The PDK used here is ASAP7 with modified .lib files: the timing, capacitance and power values were changed, while the .lef, .gds and wire RC files are unchanged. All results below are for the modified .lib, and differ from what the original PDK gives.

==> src/rtl/reservoir_sequencer_pkg.sv <==
// rtl/reservoir_sequencer_pkg.sv - shared state encodings and sizing helper for the reservoir sequencer
package reservoir_sequencer_pkg;

    localparam logic [2:0] ST_IDLE  = 3'd0;
    localparam logic [2:0] ST_WAIT  = 3'd1;
    localparam logic [2:0] ST_DRIVE = 3'd2;
    localparam logic [2:0] ST_FLUSH = 3'd3;
    localparam logic [2:0] ST_DONE  = 3'd4;

    // Width of a virtual-node index; also used by the reservoir and readout stages.
    function automatic int node_idx_w(input int vn);
        return (vn > 1) ? $clog2(vn) : 1;
    endfunction

endpackage

==> src/rtl/reservoir_tag_delay.sv <==
// rtl/reservoir_tag_delay.sv - DEPTH-stage shift register aligning {valid, idx, last} with reservoir dout
module reservoir_tag_delay
    import reservoir_sequencer_pkg::*;
#(
    parameter int DEPTH = 1,
    parameter int IDX_W = 4
) (
    input  logic             clk,
    input  logic             clr_i,
    input  logic             valid_i,
    input  logic [IDX_W-1:0] idx_i,
    input  logic             last_i,
    output logic             valid_o,
    output logic [IDX_W-1:0] idx_o,
    output logic             last_o
);

    logic [IDX_W+1:0] stage_q [DEPTH];

    // Shift the tag one stage per cycle; clear wipes every stage so no stale tag survives a reset.
    always_ff @(posedge clk) begin
        if (clr_i) begin
            for (int i = 0; i < DEPTH; i++) begin
                stage_q[i] <= '0;
            end
        end else begin
            stage_q[0] <= {valid_i, idx_i, last_i};
            for (int i = 1; i < DEPTH; i++) begin
                stage_q[i] <= stage_q[i-1];
            end
        end
    end

    assign {valid_o, idx_o, last_o} = stage_q[DEPTH-1];

endmodule

==> src/rtl/reservoir_sequencer.sv <==
// rtl/reservoir_sequencer.sv - time-multiplexes input samples onto reservoir virtual nodes and tags the results
module reservoir_sequencer
    import reservoir_sequencer_pkg::*;
#(
    parameter int VIRTUAL_NODES = 10,
    parameter int DATA_WIDTH    = 32,
    parameter int RES_LATENCY   = 1,
    parameter int CNT_WIDTH     = 16
) (
    input  logic                             clk,
    input  logic                             rst,
    input  logic                             start,
    input  logic [CNT_WIDTH-1:0]             num_samples,
    input  logic                             mask_we,
    input  logic [VIRTUAL_NODES-1:0]         mask_wdata,
    input  logic                             s_valid,
    input  logic [DATA_WIDTH-1:0]            s_data,
    output logic                             s_ready,
    output logic [DATA_WIDTH-1:0]            res_din,
    input  logic [DATA_WIDTH-1:0]            res_dout,
    output logic                             m_valid,
    output logic [DATA_WIDTH-1:0]            m_data,
    output logic [$clog2(VIRTUAL_NODES)-1:0] m_node,
    output logic                             m_last,
    output logic                             busy,
    output logic                             done
);

    localparam int NIW = node_idx_w(VIRTUAL_NODES);
    localparam int FLW = (RES_LATENCY > 1) ? $clog2(RES_LATENCY) : 1;
    localparam logic [NIW-1:0] LAST_NODE  = NIW'(VIRTUAL_NODES - 1);
    localparam logic [FLW-1:0] LAST_FLUSH = FLW'(RES_LATENCY - 1);

    logic [2:0]               state_q, state_d;
    logic [VIRTUAL_NODES-1:0] mask_q, mask_d;
    logic [NIW-1:0]           node_q, node_d;
    logic [DATA_WIDTH-1:0]    sample_q, sample_d;
    logic [CNT_WIDTH-1:0]     num_q, num_d;
    logic [CNT_WIDTH-1:0]     cnt_q, cnt_d;
    logic [FLW-1:0]           flush_q, flush_d;

    logic                  more_samples;
    logic                  node_last;
    logic                  accept;
    logic [DATA_WIDTH-1:0] neg_sample;
    logic                  tag_valid_in, tag_last_in;
    logic                  tag_valid_out, tag_last_out;
    logic [NIW-1:0]        tag_idx_out;

    logic                  m_valid_q, m_last_q;
    logic [DATA_WIDTH-1:0] m_data_q;
    logic [NIW-1:0]        m_node_q;

    // cnt_q counts samples already accepted, so it is compared against the latched run length.
    assign more_samples = (cnt_q != num_q);
    assign node_last    = (node_q == LAST_NODE);
    assign s_ready      = (state_q == ST_WAIT) ||
                          ((state_q == ST_DRIVE) && node_last && more_samples);
    assign accept       = s_valid && s_ready;
    // Two's-complement negate wraps, so the most negative sample maps to itself.
    assign neg_sample   = ~sample_q + DATA_WIDTH'(1);
    assign res_din      = (state_q == ST_DRIVE) ? (mask_q[node_q] ? sample_q : neg_sample) : '0;
    assign tag_valid_in = (state_q == ST_DRIVE);
    assign tag_last_in  = (state_q == ST_DRIVE) && node_last && !more_samples;
    assign busy         = (state_q != ST_IDLE);
    assign done         = (state_q == ST_DONE);

    // Next-state logic for the run FSM, counters and mask register.
    always_comb begin
        state_d  = state_q;
        mask_d   = mask_q;
        node_d   = node_q;
        sample_d = sample_q;
        num_d    = num_q;
        cnt_d    = cnt_q;
        flush_d  = flush_q;
        case (state_q)
            ST_IDLE: begin
                if (mask_we) begin
                    mask_d = mask_wdata;
                end
                if (start) begin
                    num_d   = num_samples;
                    cnt_d   = '0;
                    state_d = (num_samples == '0) ? ST_DONE : ST_WAIT;
                end
            end
            ST_WAIT: begin
                if (accept) begin
                    sample_d = s_data;
                    cnt_d    = cnt_q + CNT_WIDTH'(1);
                    node_d   = '0;
                    state_d  = ST_DRIVE;
                end
            end
            ST_DRIVE: begin
                node_d = node_q + NIW'(1);
                if (node_last) begin
                    if (more_samples) begin
                        if (accept) begin
                            // Next sample starts without a bubble cycle.
                            sample_d = s_data;
                            cnt_d    = cnt_q + CNT_WIDTH'(1);
                            node_d   = '0;
                        end else begin
                            state_d = ST_WAIT;
                        end
                    end else begin
                        flush_d = '0;
                        state_d = ST_FLUSH;
                    end
                end
            end
            ST_FLUSH: begin
                if (flush_q == LAST_FLUSH) begin
                    state_d = ST_DONE;
                end else begin
                    flush_d = flush_q + FLW'(1);
                end
            end
            ST_DONE: begin
                state_d = ST_IDLE;
            end
            default: begin
                state_d = ST_IDLE;
            end
        endcase
    end

    // Control state registers; reset restores an all-positive mask.
    always_ff @(posedge clk) begin
        if (rst) begin
            state_q  <= ST_IDLE;
            mask_q   <= '1;
            node_q   <= '0;
            sample_q <= '0;
            num_q    <= '0;
            cnt_q    <= '0;
            flush_q  <= '0;
        end else begin
            state_q  <= state_d;
            mask_q   <= mask_d;
            node_q   <= node_d;
            sample_q <= sample_d;
            num_q    <= num_d;
            cnt_q    <= cnt_d;
            flush_q  <= flush_d;
        end
    end

    reservoir_tag_delay #(
        .DEPTH (RES_LATENCY),
        .IDX_W (NIW)
    ) u_tag_delay (
        .clk     (clk),
        .clr_i   (rst),
        .valid_i (tag_valid_in),
        .idx_i   (node_q),
        .last_i  (tag_last_in),
        .valid_o (tag_valid_out),
        .idx_o   (tag_idx_out),
        .last_o  (tag_last_out)
    );

    // Register the returning reservoir state together with its delayed tag.
    always_ff @(posedge clk) begin
        if (rst) begin
            m_valid_q <= 1'b0;
            m_last_q  <= 1'b0;
            m_data_q  <= '0;
            m_node_q  <= '0;
        end else begin
            m_valid_q <= tag_valid_out;
            m_last_q  <= tag_last_out;
            if (tag_valid_out) begin
                m_data_q <= res_dout;
                m_node_q <= tag_idx_out;
            end
        end
    end

    assign m_valid = m_valid_q;
    assign m_data  = m_data_q;
    assign m_node  = m_node_q;
    assign m_last  = m_last_q;

endmodule

==> config.mk <==
export PLATFORM = asap7
export DESIGN_NAME = reservoir_sequencer
export DESIGN_NICKNAME = d
export VERILOG_FILES = /design/src/rtl/reservoir_sequencer_pkg.sv /design/src/rtl/reservoir_tag_delay.sv /design/src/rtl/reservoir_sequencer.sv
export SDC_FILE = /design/constraint.sdc
export NUM_CORES = 1
export LEC_CHECK = 0
export BC_NLDM_LIB_FILES = /design/modified/asap7sc7p5t_AO_RVT_FF_nldm_211120.lib /design/modified/asap7sc7p5t_INVBUF_RVT_FF_nldm_220122.lib /design/modified/asap7sc7p5t_OA_RVT_FF_nldm_211120.lib /design/modified/asap7sc7p5t_SIMPLE_RVT_FF_nldm_211120.lib /design/modified/asap7sc7p5t_SEQ_RVT_FF_nldm_220123.lib
export BUFFER_PORTS_ARGS = -buffer_cell BUFx2_ASAP7_75t_R
export CORE_ASPECT_RATIO = 0.7
export CORE_UTILIZATION = 56
export CORNER = BC
export DETAILED_ROUTE_END_ITERATION = 6
export PLACE_DENSITY_LB_ADDON = 0.3
export SKIP_LAST_GASP = 1
export SYNTH_ARGS = -nofsm -noshare
export SYNTH_HDL_FRONTEND = slang
export SYNTH_SLANG_ARGS = --single-unit
export TNS_END_PERCENT = 1
==> constraint.sdc <==
# times in ps, capacitances in fF
create_clock -name clk -period 646 [get_ports clk]
set_input_delay 64.6 -clock clk [delete_from_list [all_inputs] [get_ports clk]]
set_output_delay 64.6 -clock clk [all_outputs]
set_load 2 [all_outputs]
==> asap7_excerpts/config.mk <==
# From asap7/config.mk (excerpt)
# The design's config.mk overrides what is set with ?=.
export DONT_USE_CELLS          = *x1p*_ASAP7* *xp*_ASAP7*
export DONT_USE_CELLS          += SDF* ICG*
export PLACE_DENSITY ?= 0.60
export MIN_ROUTING_LAYER       ?= M2
export MIN_CLK_ROUTING_LAYER   ?= M4
export MAX_ROUTING_LAYER       ?= M7
==> asap7_excerpts/tech.lef <==
# From asap7/lef/asap7_tech_1x_201209.lef (excerpt)
LAYER M1
  TYPE ROUTING ;
  DIRECTION VERTICAL ;
  PITCH 0.036 ;
  WIDTH 0.018 ;
END M1
LAYER M2
  TYPE ROUTING ;
  DIRECTION HORIZONTAL ;
  WIDTH 0.018 ;
  PITCH 0.045 0.036 ;
END M2
LAYER M3
  TYPE ROUTING ;
  DIRECTION VERTICAL ;
  PITCH 0.036 ;
  WIDTH 0.018 ;
END M3
LAYER M4
  TYPE ROUTING ;
  DIRECTION HORIZONTAL ;
  PITCH 0.048 ;
  WIDTH 0.024 ;
END M4
LAYER M5
  TYPE ROUTING ;
  DIRECTION VERTICAL ;
  PITCH 0.048 ;
  WIDTH 0.024 ;
END M5
LAYER M6
  TYPE ROUTING ;
  DIRECTION HORIZONTAL ;
  PITCH 0.064 ;
  WIDTH 0.032 ;
END M6
LAYER M7
  TYPE ROUTING ;
  DIRECTION VERTICAL ;
  PITCH 0.064 ;
  WIDTH 0.032 ;
  TYPE ROUTING ;
  DIRECTION VERTICAL ;
END M7
# From asap7/lef/asap7sc7p5t_28_R_1x_220121a.lef (excerpt)
SITE asap7sc7p5t
  CLASS CORE ;
  SIZE 0.054 BY 0.270 ;
END asap7sc7p5t
==> asap7_excerpts/setRC.tcl <==
# From asap7/setRC.tcl (excerpt)
# kohm/um and fF/um, for estimates until the routed wires are extracted.
set_layer_rc -layer M2 -resistance 4.62311E-02 -capacitance 1.84542E-01
set_layer_rc -layer M3 -resistance 3.63251E-02 -capacitance 1.53955E-01
set_layer_rc -layer M4 -resistance 2.03083E-02 -capacitance 1.89434E-01
set_layer_rc -layer M5 -resistance 1.93005E-02 -capacitance 1.71593E-01
set_layer_rc -layer M6 -resistance 1.18619E-02 -capacitance 1.76146E-01
set_layer_rc -layer M7 -resistance 1.25311E-02 -capacitance 1.47030E-01
set_wire_rc -signal -resistance 3.23151E-02 -capacitance 1.73323E-01
set_wire_rc -clock -resistance 5.13971E-02 -capacitance 1.44549E-01
==> asap7_excerpts/modified/cells.lib <==
/* modified .lib (not the original values) */
/* Excerpt of the modified library that the flow read. It holds, for a selection of cell families,
   the type with the most instances after synthesis of the first run. Some cells of the worst setup
   path after layout of the first run are included. Some of that path's arcs have their delay table,
   with only the index points near the path's slews and loads. Of an arc's conditions, only those
   that set its delay on the path are kept. The other tables are samples, cut to their first index
   points. All files have the units and conditions of the first. Everything else is left out. */
/* /design/modified/asap7sc7p5t_AO_RVT_FF_nldm_211120.lib (modified) */
library (asap7sc7p5t_AO_RVT_FF_nldm_211120) {
  delay_model : table_lookup;
  capacitive_load_unit (1,ff);
  leakage_power_unit : "1pW";
  time_unit : "1ps";
  voltage_unit : "1V";
  input_threshold_pct_fall : 50;
  input_threshold_pct_rise : 50;
  nom_voltage : 0.77;
  output_threshold_pct_fall : 50;
  output_threshold_pct_rise : 50;
  slew_lower_threshold_pct_fall : 10;
  slew_lower_threshold_pct_rise : 10;
  slew_upper_threshold_pct_fall : 90;
  slew_upper_threshold_pct_rise : 90;
  lu_table_template (delay_template_7x7_x1) {
    variable_1 : input_net_transition;
    variable_2 : total_output_net_capacitance;
  }
  cell (AO21x1_ASAP7_75t_R) {
    area : 0.08748;
    leakage_power () {
      value : 54.9501;
    }
    pin (Y) {
      direction : output;
      function : "(A1 * A2) + (B)";
      max_capacitance : 46.08;
      timing () {
        related_pin : "B";
        timing_sense : positive_unate;
        timing_type : combinational;
        when : "(!A1 * A2)";
        cell_fall (delay_template_7x7_x1) {
          index_1 ("160, 320");
          index_2 ("1.44, 2.88, 5.76");
          values ( \
            "30.5747, 34.0911, 40.1605", \
            "40.4732, 44.3411, 50.8116" \
          );
        }
      }
    }
    pin (A1) {
      direction : input;
      capacitance : 0.644808;
    }
    pin (A2) {
      direction : input;
      capacitance : 0.65954;
    }
    pin (B) {
      direction : input;
      capacitance : 0.659842;
    }
  }
}
/* /design/modified/asap7sc7p5t_INVBUF_RVT_FF_nldm_220122.lib (modified) */
library (asap7sc7p5t_INVBUF_RVT_FF_nldm_211120) {
  lu_table_template (delay_template_7x7_x1) {
    variable_1 : input_net_transition;
    variable_2 : total_output_net_capacitance;
  }
  cell (BUFx2_ASAP7_75t_R) {
    area : 0.0729;
    leakage_power () {
      value : 49.5778;
    }
    pin (Y) {
      direction : output;
      function : "A";
      max_capacitance : 92.16;
      timing () {
        related_pin : "A";
        timing_sense : positive_unate;
        timing_type : combinational;
        cell_rise (delay_template_7x7_x1) {
          index_1 ("5, 10");
          index_2 ("1.44, 2.88, 5.76");
          values ( \
            "12.5763, 14.8429, 18.862", \
            "14.0875, 16.3483, 20.3698" \
          );
        }
      }
    }
    pin (A) {
      direction : input;
      capacitance : 0.738614;
    }
  }
  cell (INVx1_ASAP7_75t_R) {
    area : 0.04374;
    leakage_power () {
      value : 16.9604;
    }
    pin (Y) {
      direction : output;
      function : "!A";
      max_capacitance : 46.08;
      timing () {
        related_pin : "A";
        timing_sense : negative_unate;
        timing_type : combinational;
        cell_rise (delay_template_7x7_x1) {
          index_1 ("5, 10");
          index_2 ("0.72, 1.44");
          values ( \
            "3.24328, 4.47649", \
            "4.16623, 5.52662" \
          );
        }
      }
    }
    pin (A) {
      direction : input;
      capacitance : 0.69739;
    }
  }
}
/* /design/modified/asap7sc7p5t_OA_RVT_FF_nldm_211120.lib (modified) */
library (asap7sc7p5t_OA_RVT_FF_nldm_211120) {
  lu_table_template (delay_template_7x7_x1) {
    variable_1 : input_net_transition;
    variable_2 : total_output_net_capacitance;
  }
  power_lut_template (power_template_7x7_x1) {
    variable_1 : input_transition_time;
    variable_2 : total_output_net_capacitance;
  }
  cell (OA211x2_ASAP7_75t_R) {
    area : 0.11664;
    leakage_power () {
      value : 78.0077;
    }
    pin (Y) {
      direction : output;
      function : "(A1 * B * C) + (A2 * B * C)";
      max_capacitance : 92.16;
      timing () {
        related_pin : "B";
        timing_sense : positive_unate;
        timing_type : combinational;
        when : "(A1 * A2 * C)";
        cell_fall (delay_template_7x7_x1) {
          index_1 ("5, 10");
          index_2 ("1.44, 2.88, 5.76");
          values ( \
            "27.3609, 30.4413, 35.3345", \
            "29.0553, 32.1322, 37.0367" \
          );
        }
      }
      internal_power () {
        related_pin : "C";
        when : "(!A1 * A2 * B)";
        rise_power (power_template_7x7_x1) {
          index_1 ("5, 10");
          index_2 ("1.44, 2.88, 5.76");
          values ( \
            "0.263639, 0.270531, 0.281139", \
            "0.261195, 0.267853, 0.278553" \
          );
        }
      }
    }
    pin (A1) {
      direction : input;
      capacitance : 0.541166;
    }
    pin (A2) {
      direction : input;
      capacitance : 0.570419;
    }
    pin (B) {
      direction : input;
      capacitance : 0.437017;
    }
    pin (C) {
      direction : input;
      capacitance : 0.447261;
    }
  }
}
/* /design/modified/asap7sc7p5t_SIMPLE_RVT_FF_nldm_211120.lib (modified) */
library (asap7sc7p5t_SIMPLE_RVT_FF_nldm_250407) {
  lu_table_template (delay_template_7x7) {
    variable_1 : input_net_transition;
    variable_2 : total_output_net_capacitance;
  }
  power_lut_template (power_template_7x7) {
    variable_1 : input_transition_time;
    variable_2 : total_output_net_capacitance;
  }
  cell (AND2x2_ASAP7_75t_R) {
    area : 0.08748;
    pin (Y) {
      direction : output;
      function : "(A * B)";
      max_capacitance : 92.16;
      timing () {
        related_pin : "B";
        timing_sense : positive_unate;
        timing_type : combinational;
        cell_rise (delay_template_7x7) {
          index_1 ("5, 10");
          index_2 ("1.44, 2.88, 5.76");
          values ( \
            "13.3884, 15.6989, 19.6715", \
            "14.7268, 17.0273, 21.0122" \
          );
        }
      }
    }
    pin (A) {
      direction : input;
      capacitance : 0.542906;
    }
    pin (B) {
      direction : input;
      capacitance : 0.553931;
    }
  }
  cell (AND3x1_ASAP7_75t_R) {
    area : 0.08748;
    cell_leakage_power : 52.8755;
    leakage_power () {
      value : 52.8755;
    }
    pin (Y) {
      direction : output;
      function : "(A * B * C)";
      max_capacitance : 46.08;
    }
    pin (A) {
      direction : input;
      capacitance : 0.627189;
    }
    pin (B) {
      direction : input;
      capacitance : 0.587949;
    }
    pin (C) {
      direction : input;
      capacitance : 0.6196;
    }
  }
  cell (NAND2x1_ASAP7_75t_R) {
    area : 0.08748;
    cell_leakage_power : 73.0228;
    leakage_power () {
      value : 73.0228;
    }
    pin (Y) {
      direction : output;
      function : "(!A) + (!B)";
      max_capacitance : 46.08;
      timing () {
        related_pin : "A";
        timing_sense : negative_unate;
        timing_type : combinational;
        cell_fall (delay_template_7x7) {
          index_1 ("40, 80, 160");
          index_2 ("0.72, 1.44");
          values ( \
            "6.26095, 7.97391", \
            "6.9671, 9.28641", \
            "6.72602, 10.0041" \
          );
        }
      }
      internal_power () {
        related_pin : "B";
        rise_power (power_template_7x7) {
          index_1 ("5, 10, 20");
          index_2 ("0.72, 1.44");
          values ( \
            "0.284891, 0.311478", \
            "0.259838, 0.282905", \
            "0.25098, 0.26478" \
          );
        }
      }
    }
    pin (A) {
      direction : input;
      capacitance : 1.20846;
    }
    pin (B) {
      direction : input;
      capacitance : 1.21022;
    }
  }
  cell (NOR2x1_ASAP7_75t_R) {
    area : 0.08748;
    cell_leakage_power : 38.992;
    leakage_power () {
      value : 38.992;
    }
    pin (Y) {
      direction : output;
      function : "(!A * !B)";
      max_capacitance : 46.08;
      timing () {
        related_pin : "A";
        timing_sense : negative_unate;
        timing_type : combinational;
        cell_rise (delay_template_7x7) {
          index_1 ("5, 10");
          index_2 ("0.72, 1.44");
          values ( \
            "6.58985, 8.42458", \
            "7.77353, 9.66682" \
          );
        }
      }
    }
    pin (A) {
      direction : input;
      capacitance : 1.30733;
    }
    pin (B) {
      direction : input;
      capacitance : 1.32503;
    }
  }
  cell (OR3x1_ASAP7_75t_R) {
    area : 0.08748;
    cell_leakage_power : 72.0786;
    leakage_power () {
      value : 72.0786;
    }
    pin (Y) {
      direction : output;
      function : "(A) + (B) + (C)";
      max_capacitance : 46.08;
      timing () {
        related_pin : "C";
        timing_sense : positive_unate;
        timing_type : combinational;
        cell_fall (delay_template_7x7) {
          index_1 ("5, 10, 20, 40");
          index_2 ("0.72, 1.44");
          values ( \
            "17.1808, 19.4142", \
            "17.9503, 20.1828", \
            "19.4316, 21.6539", \
            "21.6511, 23.9467" \
          );
        }
      }
    }
    pin (A) {
      direction : input;
      capacitance : 0.738675;
    }
    pin (B) {
      direction : input;
      capacitance : 0.692901;
    }
    pin (C) {
      direction : input;
      capacitance : 0.730283;
    }
  }
  cell (XNOR2x2_ASAP7_75t_R) {
    area : 0.16038;
    cell_leakage_power : 162.083;
    leakage_power () {
      value : 162.083;
    }
    pin (Y) {
      direction : output;
      function : "(A * B) + (!A * !B)";
      max_capacitance : 92.16;
    }
    pin (A) {
      direction : input;
      capacitance : 1.20129;
    }
    pin (B) {
      direction : input;
      capacitance : 1.12592;
    }
  }
  cell (XOR2x2_ASAP7_75t_R) {
    area : 0.16038;
    pin (Y) {
      direction : output;
      function : "(A * !B) + (!A * B)";
      max_capacitance : 92.16;
      timing () {
        related_pin : "B";
        timing_sense : non_unate;
        timing_type : combinational;
        cell_rise (delay_template_7x7) {
          index_1 ("10, 20");
          index_2 ("1.44, 2.88");
          values ( \
            "15.4892, 17.0909", \
            "17.2949, 18.8952" \
          );
        }
      }
    }
    pin (A) {
      direction : input;
      capacitance : 1.10537;
    }
    pin (B) {
      direction : input;
      capacitance : 1.20073;
    }
  }
}
/* /design/modified/asap7sc7p5t_SEQ_RVT_FF_nldm_220123.lib (modified) */
library (asap7sc7p5t_SEQ_RVT_FF_nldm_220123) {
  lu_table_template (delay_template_7x7) {
    variable_1 : input_net_transition;
    variable_2 : total_output_net_capacitance;
  }
  power_lut_template (passive_power_template_7x1) {
    variable_1 : input_transition_time;
  }
  cell (DFFHQNx1_ASAP7_75t_R) {
    area : 0.2916;
    leakage_power () {
      value : 149.191;
    }
    pin (QN) {
      direction : output;
      function : "IQN";
      max_capacitance : 46.08;
      timing () {
        related_pin : "CLK";
        timing_sense : non_unate;
        timing_type : rising_edge;
        cell_rise (delay_template_7x7) {
          index_1 ("10, 20, 40");
          index_2 ("5.76, 11.52, 23.04");
          values ( \
            "43.6316, 56.7282, 81.6519", \
            "45.7468, 58.8316, 83.763", \
            "48.7881, 61.8727, 86.8077" \
          );
        }
      }
    }
    pin (CLK) {
      direction : input;
      capacitance : 0.53767;
      internal_power () {
        when : "(!D * !QN)";
        fall_power (passive_power_template_7x1) {
          index_1 ("5, 10");
          values ( \
            "0.656944, 0.651641" \
          );
        }
      }
    }
    pin (D) {
      direction : input;
      capacitance : 0.639991;
    }
    ff (IQN,IQNN) {
      clocked_on : "CLK";
      next_state : "!D";
    }
  }
}
The following results are with the modified .lib, not the original.
-- Use of the excerpt's cells after synthesis of the first run
- cells by type (library cell ; count ; area of all instances (µm²)):
    DFFHQNx1 ; 125 ; 36.450
    NAND2x1 ; 104 ; 9.098
    OA211x2 ; 93 ; 10.848
    INVx1 ; 70 ; 3.062
    AO21x1 ; 46 ; 4.024
    AND3x1 ; 38 ; 3.324
    BUFx2 ; 38 ; 2.770
    AND2x2 ; 30 ; 2.624
    OR3x1 ; 25 ; 2.187
    XNOR2x2 ; 18 ; 2.887
    XOR2x2 ; 18 ; 2.887
    NOR2x1 ; 11 ; 0.962
    types not in the excerpt (21) ; 92 ; 10.381
    all cells ; 708 ; 91.504

-- Slew, load and delay along the final worst setup path of the first run
Extracted parasitics: loads include the wires, and delays are computed at the effective capacitance, not at the whole load.
- path type: register -> output
- clock arrival at the launching flip-flop: 64.5 ps
- arcs (library cell ; arc ; transitions ; input wire delay (ps) ; input transition (ps) ; load capacitance (fF) ; arc delay (ps)):
    DFFHQNx1 ; CLK to QN ; rise to rise ; 0.0 ; 11.1 ; 15.07 ; 63.6
    NAND2x1 ; A to Y ; rise to fall ; 2.5 ; 82.0 ; 0.51 ; 6.3
    OA211x2 ; B to Y ; fall to fall ; 0.0 ; 9.3 ; 0.84 ; 27.5
    OR3x1 ; C to Y ; fall to fall ; 0.1 ; 10.2 ; 0.60 ; 17.6
    AO32x1 ; A3 to Y ; fall to fall ; 0.0 ; 7.4 ; 43.19 ; 91.3
    AO21x1 ; B to Y ; fall to fall ; 25.1 ; 214.6 ; 1.57 ; 34.2
    XOR2x2 ; B to Y ; fall to rise ; 0.3 ; 12.6 ; 0.64 ; 15.1
    AND2x2 ; B to Y ; rise to rise ; 0.1 ; 4.1 ; 0.76 ; 12.1
    BUFx2 ; A to Y ; rise to rise ; 0.0 ; 9.2 ; 2.16 ; 14.9
- arrival: 375.2 ps
- required time: 581.4 ps
- setup slack: 206.2 ps

The following results are with the modified .lib, not the original.
==> impl_metrics.csv, run 1 <==
group,metric,value,unit
status,status,"complete, no violations",
layout,drive_gt1_frac,0.452,
worst_hold_path,hp-class,"in -> reg",
power_and_ir_drop,powerDensity,12400,nW/µm²
layout,multi_input_area,48.5,µm²
layout,register_area,36.5,µm²
layout,areaGrowthSynthToFinish,18.3,%
logic_synthesis,ys_ff_latch,125,
placement,gp_congestion,0.576,
power_and_ir_drop,p_total,1.34,mW
placement,dp_slack,275,ps
floorplan,die_w,17.3,µm
logic_synthesis,netlist_top_cells_area,"DFFHQNx1 40%, OA211x2 12%, NAND2x1 9.9%",
route,ant_nets,0,
floorplan,rows,39,
clock_tree,numClockSinks,125,
power_and_ir_drop,ir_worst_vdd,4.33,mV
clock_tree,post-cts-setup-buffers,0,
power_and_ir_drop,p_comb_frac,0.434,
placement,port_buffers,167,
layout,diodes,0,
global_route,first_global_vias,6312,
clock_tree,cts_buffers,17,
power_and_ir_drop,p_sw,501,µW
sta,fin_setup_tns,0,ps
sta,relSlewSlack,0.230,
logic_synthesis,yosysTopAreaCellShare,0.398,
global_route,grt_overflow,0,
logic_synthesis,yosys.area.top_type,"DFFHQNx1",
floorplan,die_h,12.7,µm
route,wl_per_cell,1.99,µm
power_and_ir_drop,power.leakage,58.5,nW
sta,fmax,2.27,GHz
logic_synthesis,syn_inst,708,
logic_synthesis,synthFlopType,"DFFHQNx1",
power_and_ir_drop,sw_frac_of_total,0.374,
clock_tree,clk_latency,67,ps
global_route,grt_max_degree,74,
worst_hold_path,whs_path_depth,2,
sta,whs,21.0,ps
critical_path,start_kind,"flip-flop",
sta,fin_skew,5.64,ps
floorplan,core,160,µm²
power_and_ir_drop,clockPowerShare,0.234,
logic_synthesis,synth_area,91.5,µm²
placement,dp_hpwl,1390,µm
run,maxCapViolations,0,
layout,fill_cells,846,
sta,layout_min_cycle_time,440,ps
global_route,grt_usage,0.104,
floorplan,ios,168,
route,drc_errors,0,
sta,rsz0062_at_grt,"no",
route,routed_wl,1880,µm
clock_tree,clk_pin_slew,12,ps
critical_path,rr_worst_depth,8,
clock_tree,ctsResizeCount,0,
clock_tree,clk_path_buf_depth,2,
logic_synthesis,synth_common_cells,"125 x DFFHQNx1, 104 x NAND2x1, 93 x OA211x2, 70 x INVx1, 46 x AO21x1",
sta,fin_crit_sh,0.681,
sta,setup_violations,0,
route,avgViaCountPerCell,7.33,
clock_tree,cts_tree,"done",
layout,layout.nets,948,
critical_path,endpoint_kind,"output pin",
logic_synthesis,syn_area_per_cell,0.129,µm²
sta,setup_slack,206,ps
logic_synthesis,yosysUniqueCellTypes,33,
logic_synthesis,async_reset_ff_frac,0,
critical_path,cp_max_fo,44,
floorplan,die-area,219,µm²
route,dr.pass1.iters,4,
sta,slew_violations,0,
clock_tree,htree_levels,4,
critical_path,crit_type,"reg -> out",
floorplan,initial_core_util,0.571,
route,drt_iter0_markers,130,
logic_synthesis,synth.most_common_cell,"DFFHQNx1",
route,vias,6916,
layout,finish.utilization,0.675,
sta,hold_viol,0,
logic_synthesis,seq_area_frac_synth,0.398,
critical_path,arrival,375,ps
critical_path,required,581,ps
clock_tree,postCtsHoldBufs,0,
logic_synthesis,synth_warnings,1,
power_and_ir_drop,pwr-share-seq,0.331,
clock_tree,cts_root_buf,"BUFx4",
global_route,grt_pass1_wl,3030,µm
power_and_ir_drop,p_int,839,µW
logic_synthesis,syn-num-nets,803,
sta,worstMarginPinSlew,246,ps
critical path: stages, from the launching register on:
cell and delay [ps]:
DFFHQNx1 64, NAND2x1 6, OA211x2 28, OR3x1 18, AO32x1 91, AO21x1 34, XOR2x2 15, AND2x2 12
BUFx2 15
through the flow:
stage          cell area [µm²]  cells
2_1_floorplan             91.5    708
3_3_place_gp               103    909
3_5_place_dp               103    911
4_1_cts                    108    943
5_1_grt                    108    944
6_report                   108    944
per-layer routing:
layer	wire, µm	vias to the layer above	part of all wire	GRT usage
M5	65	0	0.035	0.0342
M6	0	0	0	0
M4	225	98	0.12	0.0364
M7	0	-	0	0
M1	-	2726	-	-
M2	781	3591	0.41	0.264
M3	809	501	0.43	0.179
final timing paths:
kind	startpoint	end	slack (ps)
setup reg to reg	state_q[1]	sample_q[23]	323
hold reg to reg	u_tag_delay.stage_q[0][0]	m_last	27
setup / recovery	node_q[0]	res_din[24]	206
hold / removal	s_data[18]	sample_q[18]	21
flip-flops by register name, indices dropped and copies added, names as in the netlist:
register and flops:
mask_q 10, cnt_q 16, m_data 32, u_tag_delay.stage_q 6
m_last 1, num_q 16, sample_q 32, m_node 4
state_q 3, node_q 4, m_valid 1
cells by family after synthesis:
logic type,Yosys count,synth area share
buffers and inverters,116,0.0717
AOI/OAI and AO/OA,178,0.217
DFF,125,0.398
and+or+nand+nor,253,0.250
xor gates and xnor gates,36,0.0631
placed cells by master (no fill, tap or decap), types with 8 or more instances in the layout:
| cell type | count |
|---|---|
| AND2x2 | 30 |
| AND3x1 | 38 |
| AND4x1 | 12 |
| AO21x1 | 46 |
| BUFx10 | 16 |
| BUFx2 | 167 |
| DFFHQNx1 | 124 |
| INVx1 | 70 |
| NAND2x1 | 104 |
| NOR2x1 | 11 |
| OA211x2 | 93 |
| OAI21x1 | 19 |
| OR2x2 | 14 |
| OR3x1 | 25 |
| OR4x1 | 8 |
| XNOR2x2 | 18 |
| XOR2x2 | 18 |
power groups by stage:
stage | clock [mW] | combinational [mW] | sequential (mW)
after CTS | 0.317 | 0.580 | 0.444
after floorplan | 0 | 0.513 | 0.427
after global routing | 0.327 | 0.606 | 0.449
after global placement | 0 | 0.567 | 0.450
final | 0.314 | 0.582 | 0.444
after detailed placement | 0 | 0.577 | 0.452
cell type report:
| type | count | area share |
|---|---|---|
| Clock buffer | 21 | 0.0370 |
| Tap cell | 78 | 0.0210 |
| Timing Repair Buffer | 171 | 0.119 |
| Multi-Input combinational cell | 467 | 0.448 |
| Clock inverter | 11 | 0.00916 |
| Inverter | 71 | 0.0288 |
| Sequential cell | 125 | 0.337 |
Power figures use the tool's default switching activity.
==> inputs of run 2 (changes only) <==
--- a/config.mk
+++ b/config.mk
@@ -5,6 +5,7 @@
 export SDC_FILE = /design/constraint.sdc
 export NUM_CORES = 1
 export LEC_CHECK = 0
+export ABC_AREA = 1
 export BC_NLDM_LIB_FILES = /design/modified/asap7sc7p5t_AO_RVT_FF_nldm_211120.lib /design/modified/asap7sc7p5t_INVBUF_RVT_FF_nldm_220122.lib /design/modified/asap7sc7p5t_OA_RVT_FF_nldm_211120.lib /design/modified/asap7sc7p5t_SIMPLE_RVT_FF_nldm_211120.lib /design/modified/asap7sc7p5t_SEQ_RVT_FF_nldm_220123.lib
 export BUFFER_PORTS_ARGS = -buffer_cell BUFx2_ASAP7_75t_R
 export CORE_ASPECT_RATIO = 0.7
==> constraint.sdc (replaced) <==
# times in ps, capacitances in fF
create_clock -name clk -period 445 [get_ports clk]
set_input_delay 44.5 -clock clk [delete_from_list [all_inputs] [get_ports clk]]
set_output_delay 44.5 -clock clk [all_outputs]
set_load 2 [all_outputs]
The following results are with the modified .lib, not the original.
==> run 2 against run 1 <==
Effect of this change: worst setup slack lost 130 ps; largest cell class unchanged; combinational power increased by 130%; synthesized cell count grew 30%; routed wire length increased by 16%.
==> impl_metrics.csv, run 2 <==
group,metric,value,unit
status,status,"complete, no violations",
global_route,m3_usage,0.191,
clock_tree,cts_buffers,17,
layout,multi_input_area,61.0,µm²
clock_tree,clk_path_buf_depth,2,
sta,setup_violations,0,
global_route,grt_overflow,0,
logic_synthesis,yosysUniqueCellTypes,30,
logic_synthesis,synth_area,109,µm²
global_route,grt_busiest_layer,"M2",
global_route,grt_pass1_wl,3450,µm
critical_path,required,401,ps
logic_synthesis,yosys.area.top_type,"DFFHQNx1",
global_route,grt_usage,0.104,
sta,hold_viol,0,
logic_synthesis,async_reset_ff_frac,0,
clock_tree,post-cts-setup-buffers,0,
sta,layout_min_cycle_time,369,ps
route,wl_per_cell,1.74,µm
clock_tree,ctsResizeCount,0,
layout,finish.utilization,0.709,
placement,dp_cells,1130,
critical_path,worstPathCellList,"NOR2x1 > AO21x1 > AO221x1 > AOI21x1 > BUFx3 > OR2x2 > AOI21x1 > BUFx2",
critical_path,cpLargestDelayFamily,"compound AO/OA/AOI/OAI gates",
global_route,use_m2,0.251,
placement,dp_slack,137,ps
logic_synthesis,synth_common_cells,"202 x NAND2x1, 176 x INVx1, 125 x DFFHQNx1, 89 x AOI21x1, 63 x AO21x1",
route,drt_iter0_markers,180,
placement,port_buffers,167,
floorplan,die-area,255,µm²
logic_synthesis,syn_area_per_cell,0.119,µm²
sta,rsz0062_at_grt,"no",
layout,areaGrowthSynthToFinish,22.8,%
logic_synthesis,ys_ff_latch,125,
clock_tree,clk_pin_slew,14,ps
route,routed_wl,2180,µm
floorplan,die_h,13.7,µm
critical_path,cp_max_fo,16,
logic_synthesis,synthFlopType,"DFFHQNx1",
global_route,m4_usage,0.0316,
clock_tree,clk_latency,68,ps
sta,setup_slack,75.6,ps
route,drc_errors,0,
clock_tree,htree_levels,4,
placement,gp_congestion,0.590,
worst_hold_path,hp-class,"in -> reg",
clock_tree,cts_tree,"done",
logic_synthesis,syn-num-nets,1012,
layout,layout_commonest_cell,"BUFx2",
layout,fill_cells,1018,
route,avgViaCountPerCell,6.49,
critical_path,crit_top_cell,"AOI21x1",
critical_path,endpoint_kind,"output pin",
layout,layout_common_cells,"256 x BUFx2, 202 x NAND2x1, 176 x INVx1",
floorplan,initial_core_util,0.578,
power_and_ir_drop,ir_worst_vdd,12.5,mV
route,dr.pass1.iters,4,
critical_path,path_buf_inv,2,
sta,fin_skew,5.76,ps
layout,layout.nets,1249,
global_route,grt_max_degree,74,
clock_tree,cts_root_buf,"BUFx4",
logic_synthesis,syn_inst,917,
route,vias,8125,
route,ant_nets,0,
clock_tree,postCtsHoldBufs,69,
logic_synthesis,yosysTopAreaCellShare,0.335,
critical_path,critPathSlowestCell,"DFFHQNx1",
logic_synthesis,synth.most_common_cell,"NAND2x1",
critical_path,start_kind,"flip-flop",
power_and_ir_drop,powerDensity,18600,nW/µm²
sta,fin_setup_tns,0,ps
global_route,first_global_vias,7649,
critical_path,arrival,325,ps
logic_synthesis,seq_area_frac_synth,0.335,
floorplan,core,189,µm²
placement,dp_hpwl,1550,µm
power_and_ir_drop,power.leakage,69.9,nW
layout,diodes,0,
sta,slew_violations,0,
clock_tree,numClockSinks,125,
floorplan,die_w,18.7,µm
critical_path,crit_type,"reg -> out",
sta,fin_crit_sh,0.830,
sta,worstMarginPinSlew,208,ps
layout,stdcell_count,1251,
run,maxCapViolations,0,
logic_synthesis,synth_warnings,1,
layout,drive_gt1_frac,0.362,
layout,register_area,36.5,µm²
floorplan,ios,168,
critical_path,cp_slowest_stage_delay,58,ps
sta,fmax,2.71,GHz
sta,relSlewSlack,0.349,
floorplan,rows,42,
logic_synthesis,netlist_top_cells_area,"DFFHQNx1 33%, NAND2x1 16%, AOI21x1 9.5%",
[run 2: changes by cell type after synthesis, moves of 20 or more]
cell,delta
NOR2x1,+26
INVx1,+106
AND2x2,-27
XOR2x2,+24
OR3x1,-20
AOI21x1,+86
AND3x1,-31
OA211x2,-42
NAND2x1,+98
NAND3x1,+21
[run 2: report_power, final]
group          internal [mW]  switching [mW]
Combinational          0.564           0.770
Sequential             0.538           0.124
Clock                  0.236           0.252
[run 2: path summary, 6_finish.rpt]
| check | from | endpoint | slack [ps] | depth (start not counted) |
|---|---|---|---|---|
| hold reg to reg | u_tag_delay.stage_q[0][0] | m_last | 25 | 1 |
| setup reg to reg | state_q[2] | cnt_q[0] | 130 | 11 |
| setup / recovery | node_q[0] | res_din[17] | 76 | 8 |
| hold / removal | num_samples[9] | num_q[9] | 3 | 2 |
[run 2: metrics by stage]
stage	instance area [µm²]	total power, mW	hold WS, ps
5_1_grt	134	2.57	0.572
3_3_place_gp	120	1.97	29.2
6_report	134	2.48	3.45
2_1_floorplan	109	1.85	28.4
3_5_place_dp	120	1.99	29.1
4_1_cts	132	2.48	0.104
[run 2: area by class of cell]
cell class,instances,share of cell area
well taps,84,0.0183
clock buffers,17,0.0252
flip-flops and latches,125,0.273
multi-input cells,572,0.456
inverters,178,0.0587
repair buffers,260,0.143
clock inverters,15,0.0270
[run 2: cells by family after synthesis]
| family | Yosys count | synth area share |
|---|---|---|
| and+or+nand+nor | 300 | 0.260 |
| buffers and inverters | 220 | 0.106 |
| xor gates and xnor gates | 59 | 0.0868 |
| DFF | 125 | 0.335 |
| AOI/OAI and AO/OA | 213 | 0.213 |
[run 2: metal layers]
layer	wire [µm]	share of wire
M2	897	0.41
M3	962	0.44
M4	203	0.093
M5	113	0.052
M6	0	0
M7	0	0
==> inputs of run 3 (changes only) <==
--- a/config.mk
+++ b/config.mk
@@ -5,11 +5,11 @@
 export SDC_FILE = /design/constraint.sdc
 export NUM_CORES = 1
 export LEC_CHECK = 0
-export ABC_AREA = 1
+export ABC_AREA = 0
 export BC_NLDM_LIB_FILES = /design/modified/asap7sc7p5t_AO_RVT_FF_nldm_211120.lib /design/modified/asap7sc7p5t_INVBUF_RVT_FF_nldm_220122.lib /design/modified/asap7sc7p5t_OA_RVT_FF_nldm_211120.lib /design/modified/asap7sc7p5t_SIMPLE_RVT_FF_nldm_211120.lib /design/modified/asap7sc7p5t_SEQ_RVT_FF_nldm_220123.lib
 export BUFFER_PORTS_ARGS = -buffer_cell BUFx2_ASAP7_75t_R
 export CORE_ASPECT_RATIO = 0.7
-export CORE_UTILIZATION = 56
+export CORE_UTILIZATION = 50
 export CORNER = BC
 export DETAILED_ROUTE_END_ITERATION = 6
 export PLACE_DENSITY_LB_ADDON = 0.3
==> constraint.sdc (replaced) <==
# times in ps, capacitances in fF
create_clock -name clk -period 320 [get_ports clk]
set_input_delay 32 -clock clk [delete_from_list [all_inputs] [get_ports clk]]
set_output_delay 32 -clock clk [all_outputs]
set_load 2 [all_outputs]
The following results are with the modified .lib, not the original.
==> run 3 against run 2 <==
Effect of this change: sequential power up 30%; clock power increased by 28%; via count is 3.1% lower; routed wire length increased by 0.78%; design area decreased by 7.8%; cell count fell by 8.6%; critical path depth is the same; non-clock buffer count grew 107; worst hold slack worse by 0.71 ps; critical path type unchanged.
==> impl_metrics.csv, run 3 (synthesized netlist as in run 1, its figures left out) <==
group,metric,value,unit
route,drt_iter0_markers,212,
power_and_ir_drop,powerDensity,22900,nW/µm²
run,maxCapViolations,0,
sta,setup_slack,5.37,ps
global_route,grt_usage,0.101,
route,dr.pass1.iters,4,
route,vias,7870,
floorplan,initial_core_util,0.514,
critical_path,arrival,283,ps
clock_tree,clk_pin_slew,12,ps
sta,relSlewSlack,0.618,
power_and_ir_drop,p_total,2.82,mW
sta,hold_viol,0,
layout,layout.nets,1144,
sta,layout_min_cycle_time,315,ps
power_and_ir_drop,pwr-share-seq,0.306,
global_route,grt_busiest_layer,"M2",
route,drc_errors,0,
placement,port_buffers,167,
worst_hold_path,worstHoldStart,"res_dout[12]",
critical_path,start_kind,"flip-flop",
sta,slew_violations,0,
route,ant_nets,0,
clock_tree,cts_root_buf,"BUFx4",
placement,gp_congestion,0.577,
route,routed_wl,2190,µm
placement,dp_slack,56.3,ps
power_and_ir_drop,p_int,1.76,mW
floorplan,ios,168,
critical_path,r2r_setup_slack,73,ps
clock_tree,numClockSinks,125,
floorplan,die_w,18.2,µm
floorplan,die-area,242,µm²
power_and_ir_drop,power.leakage,65.2,nW
global_route,first_global_vias,6854,
critical_path,r2r_start,"node_q[0]",
layout,areaGrowthSynthToFinish,34.7,%
placement,dp_hpwl,1420,µm
route,wl_per_cell,1.92,µm
critical_path,rr_worst_depth,8,
sta,fin_skew,4.63,ps
power_and_ir_drop,ir_worst_vdd,11.3,mV
global_route,grt_overflow,0,
floorplan,rows,41,
floorplan,core,178,µm²
layout,drive_gt1_frac,0.564,
critical_path,rr_endpoint,"cnt_q[14]",
sta,whs,2.74,ps
clock_tree,clk_path_buf_depth,2,
worst_hold_path,whs_path_depth,3,
critical_path,setup.worst_path.start,"sample_q[3]",
critical_path,cp_max_fo,6,
layout,layout_common_cells,"338 x BUFx2, 118 x DFFHQNx1, 104 x NAND2x1",
global_route,m4_usage,0.0366,
layout,layout_commonest_cell,"BUFx2",
critical_path,crit_type,"reg -> out",
clock_tree,htree_levels,4,
layout,diodes,0,
worst_hold_path,hp-class,"in -> reg",
sta,worstMarginPinSlew,122,ps
clock_tree,cts_buffers,17,
critical_path,required,288,ps
floorplan,die_h,13.3,µm
global_route,grt_max_degree,71,
global_route,m3_usage,0.177,
sta,fmax,3.18,GHz
power_and_ir_drop,clockPowerShare,0.222,
critical_path,endpoint_kind,"output pin",
power_and_ir_drop,p_comb_frac,0.472,
sta,setup_violations,0,
global_route,grt_pass1_wl,3240,µm
clock_tree,cts_tree,"done",
clock_tree,clk_latency,66,ps
sta,fin_crit_sh,0.983,
route,avgViaCountPerCell,6.88,
status,status,"complete, no violations",
worst_hold_path,min_to,"m_data[12]",
power_and_ir_drop,p_sw,1.06,mW
global_route,use_m2,0.253,
power_and_ir_drop,sw_frac_of_total,0.377,
run 3: timing repair:
| action | CTS | global route |
|---|---|---|
| gates resized for setup | 8 | 10 |
| cloned | 0 | 2 |
| pin swaps | 1 | 3 |
| endpoints found under the setup margin | 25 | 23 |
| hold endpoints to repair | 91 | 41 |
| setup buffers | 3 | 18 |
| hold buffers | 128 | 41 |
run 3: worst max path at each step:
stage / end / slack [ps]
CTS: res_din[31] / -2
finish: res_din[13] / 5
detailed placement: res_din[24] / 56
global route: res_din[13] / -3
global placement: res_din[26] / 59
floorplan: res_din[29] / 76
run 3: cell type report:
cell class | count | area (µm²)
Fill cell | 815 | 54.9
Tap cell | 82 | 2.39
Sequential cell | 125 | 36.6
Timing Repair Buffer | 367 | 27.6
Inverter | 71 | 3.12
Clock inverter | 12 | 1.05
Multi-Input combinational cell | 467 | 48.7
Clock buffer | 20 | 3.83
run 3: power by group through the flow:
stage | clock network [mW] | logic (mW) | registers, mW
finish | 0.625 | 1.33 | 0.863
detailed placement | 0 | 1.16 | 0.891
CTS | 0.631 | 1.22 | 0.870
global route | 0.652 | 1.38 | 0.870
global placement | 0 | 1.15 | 0.888
floorplan | 0 | 1.04 | 0.862
run 3: worst max-delay path, stage by stage (launching register included):
cell      delay, ps
DFFHQNx1         38
AND4x2           33
AND3x2           25
AND4x2           30
AND3x4           23
AND3x1           21
OR3x1            13
AND3x1           17
BUFx2            15
run 3: metrics by stage:
step | instances | TNS [ps] | util | area (µm²)
global route | 1144 | -4.57 | 0.692 | 123
CTS | 1083 | -3.87 | 0.663 | 118
floorplan | 708 | 0 | - | 91.5
detailed placement | 920 | 0 | 0.581 | 104
finish | 1144 | 0 | 0.692 | 123
global placement | 920 | 0 | 0.581 | 104
run 3: routing by layer:
layer / vias up / wire length [µm]
M6: 0 / 0
M2: 4115 / 862
M5: 0 / 83
M3: 548 / 978
M1: 3118 / -
M7: - / 0
M4: 89 / 269
